<file path="config.mk">
export PLATFORM = ihp-sg13g2
export DESIGN_NAME = down_sampler
export DESIGN_NICKNAME = d
export VERILOG_FILES = /design/src/rtl/ds_pkg.sv /design/src/rtl/down_sampler_cnt.sv /design/src/rtl/down_sampler.sv
export SDC_FILE = /design/constraint.sdc
export NUM_CORES = 1
export LEC_CHECK = 0
export BUFFER_PORTS_ARGS = -buffer_cell sg13g2_buf_1
export CAP_MARGIN = 5
export CORE_MARGIN = 18
export CORE_UTILIZATION = 48
export CTS_CLUSTER_DIAMETER = 200
export CTS_CLUSTER_SIZE = 7
export DETAILED_ROUTE_END_ITERATION = 12
export PLACE_DENSITY = 0.82
export SLEW_MARGIN = 20
export SYNTH_ARGS = -nofsm -noshare
export SYNTH_HDL_FRONTEND = slang
export SYNTH_SLANG_ARGS = --single-unit
</file>
<file path="constraint.sdc">
create_clock -name clk -period 1.2 [get_ports clk]
set_input_delay 0.24 -clock clk [delete_from_list [all_inputs] [get_ports clk]]
set_output_delay 0.24 -clock clk [all_outputs]
set_load 0.01 [all_outputs]
</file>
<file path="src/rtl/ds_pkg.sv">
// Shared types and helpers for the down_sampler block: FSM state encoding
// and the width rule for the slot counter / phase select.
package ds_pkg;

   typedef enum logic [1:0] {
      IDLE = 2'd0,
      ACQ  = 2'd1,
      LOCK = 2'd2
   } ds_state_t;

   // A decimation factor of 1 still needs a 1-bit phase port.
   function automatic int cnt_width(input int l);
      return (l > 1) ? $clog2(l) : 1;
   endfunction

endpackage

</file>
<file path="src/rtl/down_sampler_cnt.sv">
// Slot counter for down_sampler: tracks the input slot within a frame,
// holds the clamped phase select and flags the slot that produces output.
module down_sampler_cnt
   import ds_pkg::*;
#(
   parameter int L   = 8,
   parameter int CW  = cnt_width(L),
   parameter bit AVG = 1'b0
) (
   input  logic          clk,
   input  logic          rst_n,
   input  logic          en,
   input  logic          sync,
   input  logic [CW-1:0] phase,
   input  logic          din_valid,
   output logic          strobe
);

   localparam logic [CW-1:0] LAST = CW'(L - 1);

   logic [CW-1:0] count;
   logic [CW-1:0] phase_reg;
   logic [CW-1:0] phase_clamped;
   logic [CW-1:0] slot;
   logic [CW-1:0] sel;
   logic          adv;

   // A sync cycle is slot 0 and compares against the phase being loaded now.
   always_comb begin
      phase_clamped = (phase > LAST) ? LAST : phase;
      slot          = sync ? '0 : count;
      sel           = sync ? phase_clamped : phase_reg;
      adv           = en & din_valid;
      strobe        = AVG ? (adv & (slot == LAST)) : (adv & (slot == sel));
   end

   always_ff @(posedge clk or negedge rst_n) begin
      if (!rst_n) begin
         count     <= '0;
         phase_reg <= '0;
      end else if (!en) begin
         count     <= '0;
         phase_reg <= '0;
      end else begin
         if (sync)
            phase_reg <= phase_clamped;
         if (adv)
            count <= (slot == LAST) ? '0 : slot + 1'b1;
         else if (sync)
            count <= '0;
      end
   end

endmodule

</file>
<file path="src/rtl/down_sampler.sv">
// Integer down-sampler: keeps one selected slot out of every L valid samples.
// Define DOWN_SAMPLER_AVG_EN to output the mean of each L-sample frame instead.
module down_sampler
   import ds_pkg::*;
#(
   parameter int L     = 8,
   parameter int width = 20
) (
   input  logic                    clk,
   input  logic                    rst_n,
   input  logic                    en,
   input  logic                    sync,
   input  logic [cnt_width(L)-1:0] phase,
   input  logic signed [width-1:0] din,
   input  logic                    din_valid,
   output logic signed [width-1:0] dout,
   output logic                    dout_valid,
   output logic                    locked
);

   localparam int CW = cnt_width(L);

   ds_state_t               state;
   logic                    take;
   logic signed [width-1:0] sample;

`ifdef DOWN_SAMPLER_AVG_EN
   localparam bit AVG   = 1'b1;
   localparam int SH    = $clog2(L);
   localparam int ACC_W = width + SH;

   if ((L < 1) || ((L & (L - 1)) != 0)) begin : g_bad_l
      $error("down_sampler: averaging requires L to be a power of two");
   end

   logic signed [ACC_W-1:0] acc;
   logic signed [ACC_W-1:0] sum_n;

   // The sync sample opens a fresh frame, so it never adds to the old sum.
   assign sum_n  = (sync ? '0 : acc) + ACC_W'(din);
   assign sample = width'(sum_n >>> SH);

   always_ff @(posedge clk or negedge rst_n) begin
      if (!rst_n)
         acc <= '0;
      else if (!en)
         acc <= '0;
      else if (din_valid)
         acc <= take ? '0 : sum_n;
      else if (sync)
         acc <= '0;
   end
`else
   localparam bit AVG = 1'b0;

   assign sample = din;
`endif

   down_sampler_cnt #(
      .L   (L),
      .CW  (CW),
      .AVG (AVG)
   ) u_cnt (
      .clk       (clk),
      .rst_n     (rst_n),
      .en        (en),
      .sync      (sync),
      .phase     (phase),
      .din_valid (din_valid),
      .strobe    (take)
   );

   // locked follows the LOCK state; dout holds its value whenever no sample is taken.
   always_ff @(posedge clk or negedge rst_n) begin
      if (!rst_n) begin
         state      <= IDLE;
         dout       <= '0;
         dout_valid <= 1'b0;
         locked     <= 1'b0;
      end else if (!en) begin
         state      <= IDLE;
         dout_valid <= 1'b0;
         locked     <= 1'b0;
      end else begin
         dout_valid <= take;
         if (take)
            dout <= sample;
         if (take) begin
            state  <= LOCK;
            locked <= 1'b1;
         end else if (sync || state == IDLE) begin
            state  <= ACQ;
            locked <= 1'b0;
         end
      end
   end

endmodule

</file>
* Word-level counts from Yosys, hierarchy flattened
Index checks and enable logic that the tools add are counted.
** Storage, ports and cells
- Flip-flop bits (word level) :: 30
- Output and inout port bits :: 22
- Logic and storage cells :: 28
** Operators by class
- Add/subtract/negate cells :: 1
- Equality and inequality tests :: 3
- Multiplexer cells :: 13
- Bitwise gates (word level) :: 2
- Reduce and logical (&&, ||, !) cells :: 3
** Operators with widths (count)
- $mux W3 :: 6
- $mux W2 :: 3
- $mux W1 :: 4
- $add A3 B1 Y3 const B :: 1
- $eq A3 B3 Y1 :: 1
- $eq A3 B3 Y1 const B :: 1
- $ne A3 B1 Y1 const B :: 1
- $and A1 B1 Y1 :: 2
- $logic_not A2 Y1 :: 1
- $reduce_and A2 Y1 :: 1
- $logic_or A1 B1 Y1 :: 1

* Logic depth before layout (Yosys ltp)
Gate-level depths: netlist of run 1.
- Word-level depth :: 5
- Gate-level depth with buffers :: 6

* By module
From an unflattened synthesis of run 1, not the netlist that was laid out.
** Unflattened totals
- Cells, all modules :: 80
- Area, all modules :: 2122.8 µm²
** Modules (own cells, without submodules)
- down_sampler :: instances 1, cells an instance 50, area an instance 1535.0 µm², sequential area each 1077.8 µm²
- down_sampler_cnt :: instances 1, cells an instance 30, area an instance 587.9 µm², sequential area each 293.9 µm²

* Least setup slack after synthesis of run 1
OpenSTA, ideal clock, no wires.
- Path type :: register -> register
- Start :: register u_cnt.count[1]
- End :: register dout[10]
- Data arrival time :: 0.819 ns
- Required time :: 1.078 ns
- Setup slack :: 0.259 ns
- Stages on the path, launching flop included :: 7
- Path buffers :: 2
- Period minus slack after synthesis :: 0.941 ns
- Cells stage by stage :: dfrbpq_1 > xor2_1 > nor3_2 > o21ai_1 > buf_4 > buf_16 > mux2_1
** On the way
- Cells in the longest elaborated chain, start to end :: 4
** RTL lines
- start: declaration :: line down_sampler_cnt.sv:21 : logic [CW-1:0] count;
- start signal: assignment :: line down_sampler_cnt.sv:48 : count <= (slot == LAST) ? '0 : slot + 1'b1;
- $mux W3
- $eq A3 B3 Y1 :: line down_sampler_cnt.sv:34 : strobe = AVG ? (adv & (slot == LAST)) : (adv & (slot == sel));
- $and A1 B1 Y1 :: line down_sampler_cnt.sv:34
- $reduce_and A2 Y1 (no line)
- end signal: assignment :: line down_sampler.sv:87 : dout <= sample;
- end: declaration :: line down_sampler.sv:16 : output logic signed [width-1:0] dout,
No other way between the ends.
A chain may end at the register's enable or synchronous reset.

* Final worst setup path of run 1
- Start :: register u_cnt.count[2]
- End :: register dout[8]
Same word-level chain as after synthesis.

==> run summary, run 1 <==
The yosys synthesis warning count came out at 1. TritonCTS built the clock tree. The startpoint identified for the worst register-to-register timing path is u_cnt.count[2]$_DFF_PN0_. The max-cap violation count came out at 0.

The number of antenna violations at the first check in global routing is 0. The net count of the finished layout is 167. The global-route wire length before repair came out at 5870 um. The clock latency at the later pin of the worst-skew pair is 0.20 ns. The post-synthesis to final-layout area growth came out at 19.1%. The wire length after detailed routing came out at 3650 um. The number of buffers between clock root and the deepest sink is 2. The maximum vdd ir drop is 4050 uV. The setup slack at placement is 0.00186 ns. The hold path startpoint is din[6].

The HPWL reported at the end of detailed placement is 3080 um. The count of buffers inserted at the top-level ports is 49. The maximum fanout along the worst path came out at 8. The count of unique library cells instantiated by Yosys came out at 17. The number of slew-limit violations in the final report came out at 0. For the worst setup path, the data arrival time is 1.17 ns. The diode insertion count for antenna repair is 0. The sum of overflow across all layers after global routing is 0.

The core area is 4290 um^2. The count of nets left with antenna violations once routing finished came out at 0. The area fraction in and, or, nand and nor cells after synthesis came out at 5.87%. The total of flip-flops plus latches after synthesis came out at 28. The floorplan has 17 rows. The total of endpoints with negative setup slack in the final report came out at 0. Summing all multi-input logic gate instances after layout gives 664 um^2. The initial standard-cell utilization of the core is 50.4%.

The worst setup path is launched from a flip-flop. For this run, the slowest stage of the critical path takes 0.22 ns. After Yosys synthesis, XOR and XNOR cells account for 4.03% of the synthesized area.

The final number of hold-violating endpoints is 0. Dividing the detail-routed wire length by the instance count gives 26.6 um. The setup TNS came out at 0 ns. The relative slew slack is 90.8%. The number of cells traversed by the worst register-to-register path came out at 6. The leakage power total came out at 121 nW. Using the TritonRoute via totals, the vias-per-cell ratio works out to 5.18.

The synthesized instance count came out at 79. The run finished with clean final reports. The highest attainable clock frequency came out at 0.930 GHz. Dividing total power by cell area gives a power density of 850 nW/um^2. The number of max-fanout violations in the final report is 0. The top-area cell type share of the netlist area is 63.4%.

The tap cell count is 0. The final weighted congestion of routability-driven global placement came out at 0.513. The worst path uses 89.6% of the clock period. The fraction of the mapped netlist area in compound gates is 1.26%.

Measured against the total synthesized area, the mux share comes to 19.5%. Entering global routing, the biggest net connects 9 pins. The tree is rooted in a sg13g2_buf_2. The endpoint of the worst hold path is dout[6]$_DFFE_PN0P_. The die is 103 um tall. The fill cell instance count of the final layout is 223. The count of H-tree levels built during CTS came out at 2. The number of CTS-inserted buffers came out at 5. The via count of the first global-routing pass is 843. The cell type of the slowest stage on the worst timing path is sg13g2_dfrbpq_1. For this run, design rule violations remaining after detail routing come to 0.

Setup repair after global routing left no endpoint under its margin. By startpoint and endpoint, the worst setup path is classified as reg -> reg. The floorplan step defined a die boundary enclosing 10600 um^2.

The final cell utilization of the core is 60.1%. The worst setup slack for register-to-register paths is 0.13 ns. Counting instances, the worst hold path has a depth of 2. After synthesis, the cell types taking the most area are sg13g2_dfrbpq_1, sg13g2_mux2_1, sg13g2_buf_16. The mean cell area of the mapped netlist came out at 27.4 um^2.

The ratio of cells with drive above 1 in the final layout is 13.1%. The minimum setup slack in the final design came out at 0.125 ns. The post-synth net total came out at 107. Counting stages on the worst path, the most repeated cell is sg13g2_buf_4. The total power is 2.19 mW. In this run, the number of DRC markers left after iteration 0 of detailed routing was 19. The type of destination of the critical path is a flip-flop. The number of I/O pins is 50. The clock input transition at the sequential cells of the worst setup and hold paths is 0.07 ns. The biggest area contributor in the post-synthesis netlist is sg13g2_dfrbpq_1. The proportion of synthesized chip area in sequential cells is 63.4%. The setup clock skew after layout is 0.00358 ns. The required time of the critical path is 1.29 ns. The register with the most flip-flops in the layout has 20 of them. Counting I/O delays and the setup requirement, the final critical path takes 1.07 ns. The aggregate global-route resource usage came out at 5.18%. The main combinational cell family by area after synthesis is multiplexers. The floorplan step set the die width to 103 um. The actual slew at the worst max-slew pin came out at 0.232 ns. The prevailing post-synth register cell is sg13g2_dfrbpq_1. The sequential cell area is 1370 um^2. The kind of path behind the tightest hold check is in -> reg. The endpoint of the worst-slack reg-to-reg timing path is dout[8]$_DFFE_PN0P_. The number of iterations in the first detailed-routing pass is 3. The clock drives 28 sinks. The critical path goes through xor2_1 -> nor3_2 -> o21ai_1 -> buf_4 -> buf_4 -> mux2_1. In this run the cell area of the synthesized design comes to 2160 um^2. The via count is 709.
==> per-layer routing <==
metal   routed length [um]  vias up  global-route usage [%]
Metal5                   0        -                       0
Metal4                   0        0                       0
Metal3                1490        0                    7.37
Metal2                2160      302                    14.3
Metal1                   -      407                       -
==> worst max-delay path by stage <==
stage / cells past startpoint / to / slack, ns / startpoint
final: 6 / dout[8]$_DFFE_PN0P_ / 0.13 / u_cnt.count[2]$_DFF_PN0_
after global routing: 6 / dout[7]$_DFFE_PN0P_ / 0.01 / u_cnt.count[2]$_DFF_PN0_
after CTS: 6 / dout[8]$_DFFE_PN0P_ / 0.07 / u_cnt.count[2]$_DFF_PN0_
after detailed placement: 6 / dout[15]$_DFFE_PN0P_ / 0.002 / sync
after global placement: 6 / dout[8]$_DFFE_PN0P_ / 0.03 / sync
after floorplan: 6 / dout[10]$_DFFE_PN0P_ / 0.26 / u_cnt.count[1]$_DFF_PN0_
==> critical path, delay by kind of cell (launching register included) <==
kind	cells	cell delay, ns
AO/OA/AOI/OAI	1	0.13
XOR/XNOR	1	0.14
buffers and inverters	2	0.25
flip-flops	1	0.22
AND/OR/NAND/NOR	1	0.06
multiplexers	1	0.17
==> timing repair <==
item | 4_1_cts | 5_1_grt
setup endpoints to repair | 0 | 14
setup buffers | 0 | 1
hold buffers | 0 | 0
gates resized for setup | 0 | 1
==> final cells by class <==
type,count,share of cell area (%)
clock buffer,5,1.76
sequential,28,53.2
inverter,3,0.845
timing repair buffer,56,18.4
multi-input combinational,45,25.8
==> where the power goes <==
group	switching, mW	total (mW)	internal (mW)
registers	0.0613	1.58	1.52
logic	0.156	0.357	0.202
clock network	0.171	0.256	0.0840
==> cells in the final DEF (no fill, tap or decap) <==
| master | n |
|---|---|
| sg13g2_inv_1 | 2 |
| sg13g2_o21ai_1 | 2 |
| sg13g2_buf_2 | 7 |
| sg13g2_buf_8 | 3 |
| sg13g2_nor3_2 | 1 |
| sg13g2_mux2_1 | 20 |
| sg13g2_nor4_2 | 1 |
| sg13g2_nand3_1 | 1 |
| sg13g2_a21oi_1 | 1 |
| sg13g2_xor2_1 | 5 |
| sg13g2_xnor2_1 | 1 |
| sg13g2_nor2_1 | 2 |
| sg13g2_buf_4 | 2 |
| sg13g2_inv_4 | 1 |
| sg13g2_buf_1 | 49 |
| sg13g2_and2_1 | 4 |
| sg13g2_mux2_2 | 3 |
| sg13g2_nand2_1 | 4 |
| sg13g2_dfrbpq_1 | 28 |
==> Yosys cell counts (all sizes together) (2+ instances only) <==
library cell / count
o21ai: 2
and2: 4
nand2: 4
nor2: 2
inv: 3
buf: 3
dfrbpq: 28
mux2: 23
xor2: 5
==> per-stage QoR <==
stage	instances	hold slack [ns]	area, um^2
final	137	0.220	2580
after CTS	136	0.210	2550
after detailed placement	131	0.304	2510
after global placement	131	0.298	2510
after floorplan	79	0.301	2160
after global routing	137	0.198	2580
==> cell families (layout without fill, tap and decap cells) <==
logic type             Yosys count  count (layout)
flip-flops                      28              28
multiplexers                    23              23
AND/OR/NAND/NOR                 13              13
XOR/XNOR                         6               6
buffers and inverters            6              64
AO/OA/AOI/OAI                    3               3
Note: power is estimated with default switching activity, not from simulation.
==> inputs of run 2 (changes only) <==
--- a/config.mk
+++ b/config.mk
@@ -8,11 +8,11 @@
 export BUFFER_PORTS_ARGS = -buffer_cell sg13g2_buf_1
 export CAP_MARGIN = 5
 export CORE_MARGIN = 18
-export CORE_UTILIZATION = 48
+export CORE_UTILIZATION = 40
 export CTS_CLUSTER_DIAMETER = 200
 export CTS_CLUSTER_SIZE = 7
 export DETAILED_ROUTE_END_ITERATION = 12
-export PLACE_DENSITY = 0.82
+export PLACE_DENSITY = 0.68
 export SLEW_MARGIN = 20
 export SYNTH_ARGS = -nofsm -noshare
 export SYNTH_HDL_FRONTEND = slang
==> run 2 against run 1 <==
  * Via count grew 6.2%
  * Clock-buffer cell count unchanged
  * Design area is 0.70% higher
  * Critical path depth is the same
  * Worst setup slack better by 0.045 ns
  * Critical endpoint is now dout[19]$_DFFE_PN0P_
  * Largest power group unchanged
  * Highest routed layer is now Metal4
==> run summary, run 2 (synthesis gave the netlist of run 1 again) <==
The ratio of total power to cell area is 878 nW/um^2 (was 850 nW/um^2). The maximum vdd ir drop came out at 4490 uV (was 4050 uV). The total of endpoints with negative setup slack in the final report is 0 (unchanged). The arrival time at the worst endpoint is 1.11 ns (was 1.17 ns).

The initial standard-cell utilization of the core is 41.3% (was 50.4%). The number of antenna violations at the first check in global routing came out at 0 (unchanged). The diode insertion count for antenna repair was 0 (unchanged). The final period utilization was 85.8% (was 89.6%).

The CTS tree is built (unchanged). The clock root buffer is sg13g2_buf_4 (was sg13g2_buf_2). The switching power is 0.403 mW (was 0.388 mW). The total power came out at 2.28 mW (was 2.19 mW). The fraction of power consumed by combinational cells is 15.5% (was 16.3%).

The ratio of cells with drive above 1 in the final layout was 11.2% (was 13.1%). The number of CTS-inserted buffers is 5 (unchanged). The type of destination of the critical path is a flip-flop (unchanged). The count of placed standard cells in the final layout, fillers left out is 143 (was 137). Setup repair after global routing missed its margin: no (unchanged). The final number of hold-violating endpoints is 0 (unchanged). The multi-input combinational cell area is 664 um^2 (unchanged). The tap cell count is 0 (unchanged). The number of design rule violations left after detail routing came out at 0 (unchanged). The count of H-tree levels built during CTS is 2 (unchanged). The worst setup slack for register-to-register paths is 0.17 ns (was 0.13 ns).

The highest attainable clock frequency is 0.971 GHz (was 0.930 GHz). The net count of the finished layout came out at 173 (was 167). The number of hold buffers added after CTS came to 0 (unchanged). The setup TNS is 0 ns (unchanged).

The type of element launching the critical path is a flip-flop (unchanged). The max-cap violation count is 0 (unchanged). The number of iterations in the first detailed-routing pass came to 3 (unchanged). Outcome: completed (unchanged).

The via count is 753 (was 709). The global-route wire length before repair is 6140 um (was 5870 um). The die span in y came out at 110 um (was 103 um). The hold path startpoint is din[16] (was din[6]). The wire length after detailed routing came to 3820 um (was 3650 um). The post-synthesis to final-layout area growth came out at 20.0% (was 19.1%). The fill cell instance count of the final layout is 301 (was 223). The internal portion of total power was 1.88 mW (was 1.80 mW).

The count of buffers inserted at the top-level ports came to 49 (unchanged). The sink count of the clock tree is 28 (unchanged). The number of buffers between clock root and the deepest sink came out at 2 (unchanged). The clock latency at the later pin of the worst-skew pair is 0.20 ns (about the same).

The endpoint of the worst-slack reg-to-reg timing path was dout[19]$_DFFE_PN0P_ (was dout[8]$_DFFE_PN0P_). The relative slew slack is 91.3% (was 90.8%). The startpoint-to-endpoint class of the critical path was reg -> reg (unchanged). The clock input transition at the sequential cells of the worst setup and hold paths is 0.05 ns (was 0.07 ns). The number of standard-cell rows in the floorplan is 19 (was 17). The count of antenna-violating nets left after detailed routing is 0 (unchanged). The count of cells resized by post-cts repair is 0 (unchanged). The leading cell type in the layout, fill and taps excluded is sg13g2_buf_1 (unchanged). The floorplan die width came out at 110 um (was 103 um).

The fraction of power consumed by sequential logic came out at 69.8% (was 72.0%). The actual slew at the worst max-slew pin came out at 0.217 ns (was 0.232 ns). The post-detailed-route wirelength per cell is 26.7 um (was 26.6 um). The launching point of the worst reg2reg path is u_cnt.count[1]$_DFF_PN0_ (was u_cnt.count[2]$_DFF_PN0_). Most used cells in the layout excluding fill and tap cells: sg13g2_buf_1, sg13g2_dfrbpq_1, sg13g2_mux2_1 (unchanged). The final cell utilization of the core is 49.5% (was 60.1%).

The first-iteration detailed-routing DRC count came out at 20 (was 19). The via count of the first global-routing pass came out at 883 (was 843). The core area is 5240 um^2 (was 4290 um^2). The leakage power total came out at 179 nW (was 121 nW). The instance count after placement with tap cells included came out at 137 (was 131). The cell area after layout is 2590 um^2 (was 2580 um^2). The sum of overflow across all layers after global routing came out at 0 (unchanged). The final weighted congestion of routability-driven global placement came to 0.552 (was 0.513). The endpoint of the worst hold path is dout[16]$_DFFE_PN0P_ (was dout[6]$_DFFE_PN0P_). The required time of the critical path was 1.28 ns (was 1.29 ns).

The aggregate global-route resource usage came to 4.75% (was 5.18%). The total cell area at the placement stage was 2510 um^2 (about the same). The number of flip-flops under the largest register name is 20 (unchanged). The hold path depth came to 2 (unchanged). The number of cells traversed by the worst register-to-register path was 6 (unchanged). The kind of path behind the tightest hold check was in -> reg (unchanged). The maximum number of pins on one net before global-route repair came out at 9 (unchanged). The net switching share of the total power came out at 17.7% (about the same). The number of vias per cell is 5.27 (was 5.18).

The HPWL reported at the end of detailed placement is 3240 um (was 3080 um). The shortest period the worst path allows is 1.03 ns (was 1.07 ns). The number of max-fanout violations in the final report came out at 0 (unchanged). The die area is 12000 um^2 (was 10600 um^2).

The maximum fanout along the worst path came to 6 (was 8). The number of slew-limit violations in the final report came out at 0 (unchanged). The number of I/O pins came out at 50 (unchanged).

The clock share of power was 14.7% (was 11.7%). The sequential cell area is 1370 um^2 (unchanged). The setup clock skew after layout came out at 0.00565 ns (was 0.00358 ns).
[run 2: routing by layer]
metal   track usage [%]  wire length (um)  vias up
Metal2             12.7              2220      328
Metal4                0                 7        0
Metal5                0                 0        -
Metal1                -                 -      423
Metal3             7.04              1590        2
[run 2: through the flow]
| stage | worst slack (ns) | hold slack [ns] |
|---|---|---|
| floorplan | 0.259 | 0.301 |
| global placement | 0.0462 | 0.290 |
| detailed placement | 0.0306 | 0.309 |
| CTS | 0.0669 | 0.223 |
| global route | 0.0976 | 0.217 |
| finish | 0.170 | 0.230 |
[run 2: worst max-delay path by stage]
stage	start	endpoint
2_1_floorplan	u_cnt.count[1]$_DFF_PN0_	dout[10]$_DFFE_PN0P_
5_1_grt	u_cnt.count[1]$_DFF_PN0_	dout[19]$_DFFE_PN0P_
3_5_place_dp	sync	dout[19]$_DFFE_PN0P_
3_3_place_gp	sync	dout[0]$_DFFE_PN0P_
6_report	u_cnt.count[1]$_DFF_PN0_	dout[19]$_DFFE_PN0P_
4_1_cts	u_cnt.count[1]$_DFF_PN0_	dout[9]$_DFFE_PN0P_
[run 2: critical path, cell delays in order, from the launching register on]
cell and delay, ns:
sg13g2_dfrbpq_1 0.22, sg13g2_xor2_1 0.14, sg13g2_nor3_2 0.05, sg13g2_o21ai_1 0.08, sg13g2_buf_2 0.11, sg13g2_buf_1 0.12
sg13g2_mux2_2 0.20
[run 2: final cells by class]
cell class | count | area share [%]
Clock buffer | 5 | 2.80
Inverter | 3 | 0.839
Multi-Input combinational cell | 45 | 25.6
Sequential cell | 28 | 52.9
Timing Repair Buffer | 62 | 17.9
[run 2: timing repair]
action | CTS | global route
setup endpoints to repair | 0 | 16
setup buffers | 0 | 1
endpoints found under the hold margin | 0 | 0
[run 2: power by group through the flow]
| stage | logic [mW] | clock network [mW] | registers [mW] |
|---|---|---|---|
| after CTS | 0.364 | 0.348 | 1.60 |
| after floorplan | 0.154 | 0 | 1.64 |
| final | 0.354 | 0.335 | 1.59 |
| after detailed placement | 0.365 | 0 | 1.61 |
| after global placement | 0.354 | 0 | 1.60 |
| after global routing | 0.389 | 0.374 | 1.61 |
==> inputs of run 3 (changes only) <==
--- a/config.mk
+++ b/config.mk
@@ -6,13 +6,14 @@
 export NUM_CORES = 1
 export LEC_CHECK = 0
 export BUFFER_PORTS_ARGS = -buffer_cell sg13g2_buf_1
-export CAP_MARGIN = 5
+export CAP_MARGIN = 20
 export CORE_MARGIN = 18
 export CORE_UTILIZATION = 40
 export CTS_CLUSTER_DIAMETER = 200
 export CTS_CLUSTER_SIZE = 7
 export DETAILED_ROUTE_END_ITERATION = 12
 export PLACE_DENSITY = 0.68
+export REMOVE_ABC_BUFFERS = 1
 export SLEW_MARGIN = 20
 export SYNTH_ARGS = -nofsm -noshare
 export SYNTH_HDL_FRONTEND = slang
==> run 3 against run 2 <==
  * Combinational power about the same
  * Critical path type unchanged
  * Clock power about the same
  * First-iteration DRC count rose by 100%
  * Non-clock buffer count down 2
  * Flip-flop and latch count did not move
==> run summary, run 3 (synthesis gave the netlist of run 1 again) <==
The arrival time at the worst endpoint came to 1.12 ns (was 1.11 ns). The internal portion of total power came out at 1.88 mW (about the same). The die span in y is 110 um (unchanged). The global-route wire length before repair is 5970 um (was 6140 um). The count of antenna-violating nets left after detailed routing was 0 (unchanged). The number of standard-cell rows in the floorplan is 19 (unchanged).

The number of max-fanout violations in the final report was 0 (unchanged). The leakage power total came out at 179 nW (about the same). The number of buffers between clock root and the deepest sink is 2 (unchanged).

The fill cell instance count of the final layout was 304 (was 301). The final period utilization is 86.9% (was 85.8%). The via count was 736 (was 753).

The final weighted congestion of routability-driven global placement came to 0.522 (was 0.552). The clock latency at the later pin of the worst-skew pair is 0.19 ns (was 0.20 ns). The net switching share of the total power came out at 17.7% (about the same). The count of buffers inserted at the top-level ports was 49 (unchanged). Setup repair after global routing missed its margin: no (unchanged). The number of slew-limit violations in the final report came out at 0 (unchanged). The count of cells resized by post-cts repair is 0 (unchanged). The total cell area at the placement stage is 2510 um^2 (about the same). The number of CTS-inserted buffers was 5 (unchanged). The fraction of power consumed by combinational cells is 15.6% (was 15.5%). The setup slack at placement is 0.00646 ns (was 0.0306 ns). The ratio of total power to cell area is 880 nW/um^2 (was 878 nW/um^2).

The instance count after placement with tap cells included came to 135 (was 137). Outcome: completed (unchanged). The clock root buffer was sg13g2_buf_4 (unchanged).

The ratio of cells with drive above 1 in the final layout came out at 9.93% (was 11.2%). The core area came out at 5240 um^2 (unchanged). The maximum fanout along the worst path came out at 5 (was 6).

The number of I/O pins is 50 (unchanged). The HPWL reported at the end of detailed placement came out at 3130 um (was 3240 um). The type of destination of the critical path is a flip-flop (unchanged). The number of iterations in the first detailed-routing pass came to 2 (was 3). The number of design rule violations left after detail routing came out at 0 (unchanged).

The required time of the critical path is 1.28 ns (about the same). The via count of the first global-routing pass came to 834 (was 883). The layer carrying the most global-route usage is Metal2 (unchanged). The routing usage on Metal4 came out at 0% (unchanged). The type of element launching the critical path was a flip-flop (unchanged).

The final number of hold-violating endpoints came out at 0 (unchanged). The initial standard-cell utilization of the core was 41.3% (unchanged). The worst setup slack for register-to-register paths is 0.16 ns (was 0.17 ns). The shortest period the worst path allows came to 1.04 ns (was 1.03 ns). The die area is 12000 um^2 (unchanged). The actual slew at the worst max-slew pin came out at 0.211 ns (was 0.217 ns). The number of antenna violations at the first check in global routing was 0 (unchanged). The aggregate global-route resource usage is 4.69% (was 4.75%). The floorplan die width is 110 um (unchanged).

The relative slew slack came out at 91.6% (was 91.3%). The worst hold margin is 0.229 ns (was 0.230 ns). The wire length after detailed routing came out at 3780 um (was 3820 um). The net count of the finished layout is 171 (was 173).

The count of placed standard cells in the final layout, fillers left out is 141 (was 143). Most used cells in the layout excluding fill and tap cells: sg13g2_buf_1, sg13g2_dfrbpq_1, sg13g2_mux2_1 (unchanged). The setup clock skew after layout is 0.00380 ns (was 0.00565 ns). The startpoint-to-endpoint class of the critical path was reg -> reg (unchanged).

The first-iteration detailed-routing DRC count is 40 (was 20). The switching power is 0.404 mW (was 0.403 mW). The sum of overflow across all layers after global routing is 0 (unchanged). The fraction of power consumed by sequential logic was 69.7% (was 69.8%). The kind of path behind the tightest hold check was in -> reg (unchanged). The tap cell count came to 0 (unchanged). The minimum setup slack in the final design came out at 0.157 ns (was 0.170 ns). The Metal2 track demand over resource came out at 13.3% (was 12.7%). The max-cap violation count is 0 (unchanged). The sink count of the clock tree is 28 (unchanged). The number of vias per cell came to 5.22 (was 5.27).

The final cell utilization of the core is 49.4% (was 49.5%). The highest attainable clock frequency came out at 0.959 GHz (was 0.971 GHz). The post-synthesis to final-layout area growth is 19.8% (was 20.0%). The Metal3 track utilization from global routing was 6.39% (was 7.04%).

The CTS tree is built (unchanged). The diode insertion count for antenna repair is 0 (unchanged). The number of flip-flops under the largest register name came out at 20 (unchanged). The maximum number of pins on one net before global-route repair came out at 9 (unchanged). The maximum vdd ir drop came out at 4660 uV (was 4490 uV). The count of H-tree levels built during CTS is 2 (unchanged).

The cell area after layout was 2590 um^2 (about the same). The clock share of power is 14.7% (about the same). The leading cell type in the layout, fill and taps excluded is sg13g2_buf_1 (unchanged).

The total of endpoints with negative setup slack in the final report was 0 (unchanged). The post-detailed-route wirelength per cell is 26.8 um (was 26.7 um). The clock input transition at the sequential cells of the worst setup and hold paths is 0.05 ns (about the same).
==> run 3: cell types whose count changed in the layout (fill, tap and decap cells not counted), sizes merged <==
cell	before	now
buf	67	65
==> run 3: per-stage QoR <==
step	setup TNS (ns)	total power, mW
final	0	2.28
after global routing	0	2.38
after CTS	0	2.31
after detailed placement	0	1.97
after global placement	0	1.96
after floorplan	-8.57	1.78
==> run 3: repair_timing <==
action                                  4_1_cts  5_1_grt
setup buffers                                 0        1
endpoints found under the setup margin        0       16
hold endpoints to repair                      0        0
hold buffers                                  0        0
==> run 3: power by group through the flow <==
stage | combinational (mW) | sequential, mW | clock (mW)
after floorplan | 0.144 | 1.64 | 0
after global placement | 0.357 | 1.60 | 0
after detailed placement | 0.360 | 1.61 | 0
after CTS | 0.364 | 1.60 | 0.348
after global routing | 0.394 | 1.61 | 0.379
final | 0.355 | 1.59 | 0.335
==> run 3: metal layers <==
layer	share of wire [%]	wire, um
Metal3	41	1560
Metal4	0	0
Metal2	59	2220
Metal5	0	0
==> run 3: final timing paths <==
check                                    startpoint              endpoint  cells past startpoint
setup reg to reg           u_cnt.count[1]$_DFF_PN0_  dout[19]$_DFFE_PN0P_                      6
setup / recovery           u_cnt.count[1]$_DFF_PN0_  dout[19]$_DFFE_PN0P_                      6
min in group asynchronous                     rst_n    locked$_DFFE_PN0P_                      1
hold / removal                               din[7]   dout[7]$_DFFE_PN0P_                      2
max in group asynchronous                     rst_n  dout[18]$_DFFE_PN0P_                      2
hold reg to reg                  locked$_DFFE_PN0P_    locked$_DFFE_PN0P_                      2
==> run 3: layout make-up <==
cell class	count	area [um^2]	share of cell area (%)
Multi-Input combinational cell	45	664	25.6
Inverter	3	21.8	0.840
Clock buffer	5	72.6	2.80
Timing Repair Buffer	60	461	17.8
Sequential cell	28	1370	52.9
==> run 3: critical path, cell delays in order (launching register included) <==
cell and delay, ns:
sg13g2_dfrbpq_1 0.22, sg13g2_xor2_1 0.14, sg13g2_nor3_2 0.05, sg13g2_o21ai_1 0.09
sg13g2_buf_2 0.13, sg13g2_buf_1 0.12, sg13g2_mux2_2 0.19
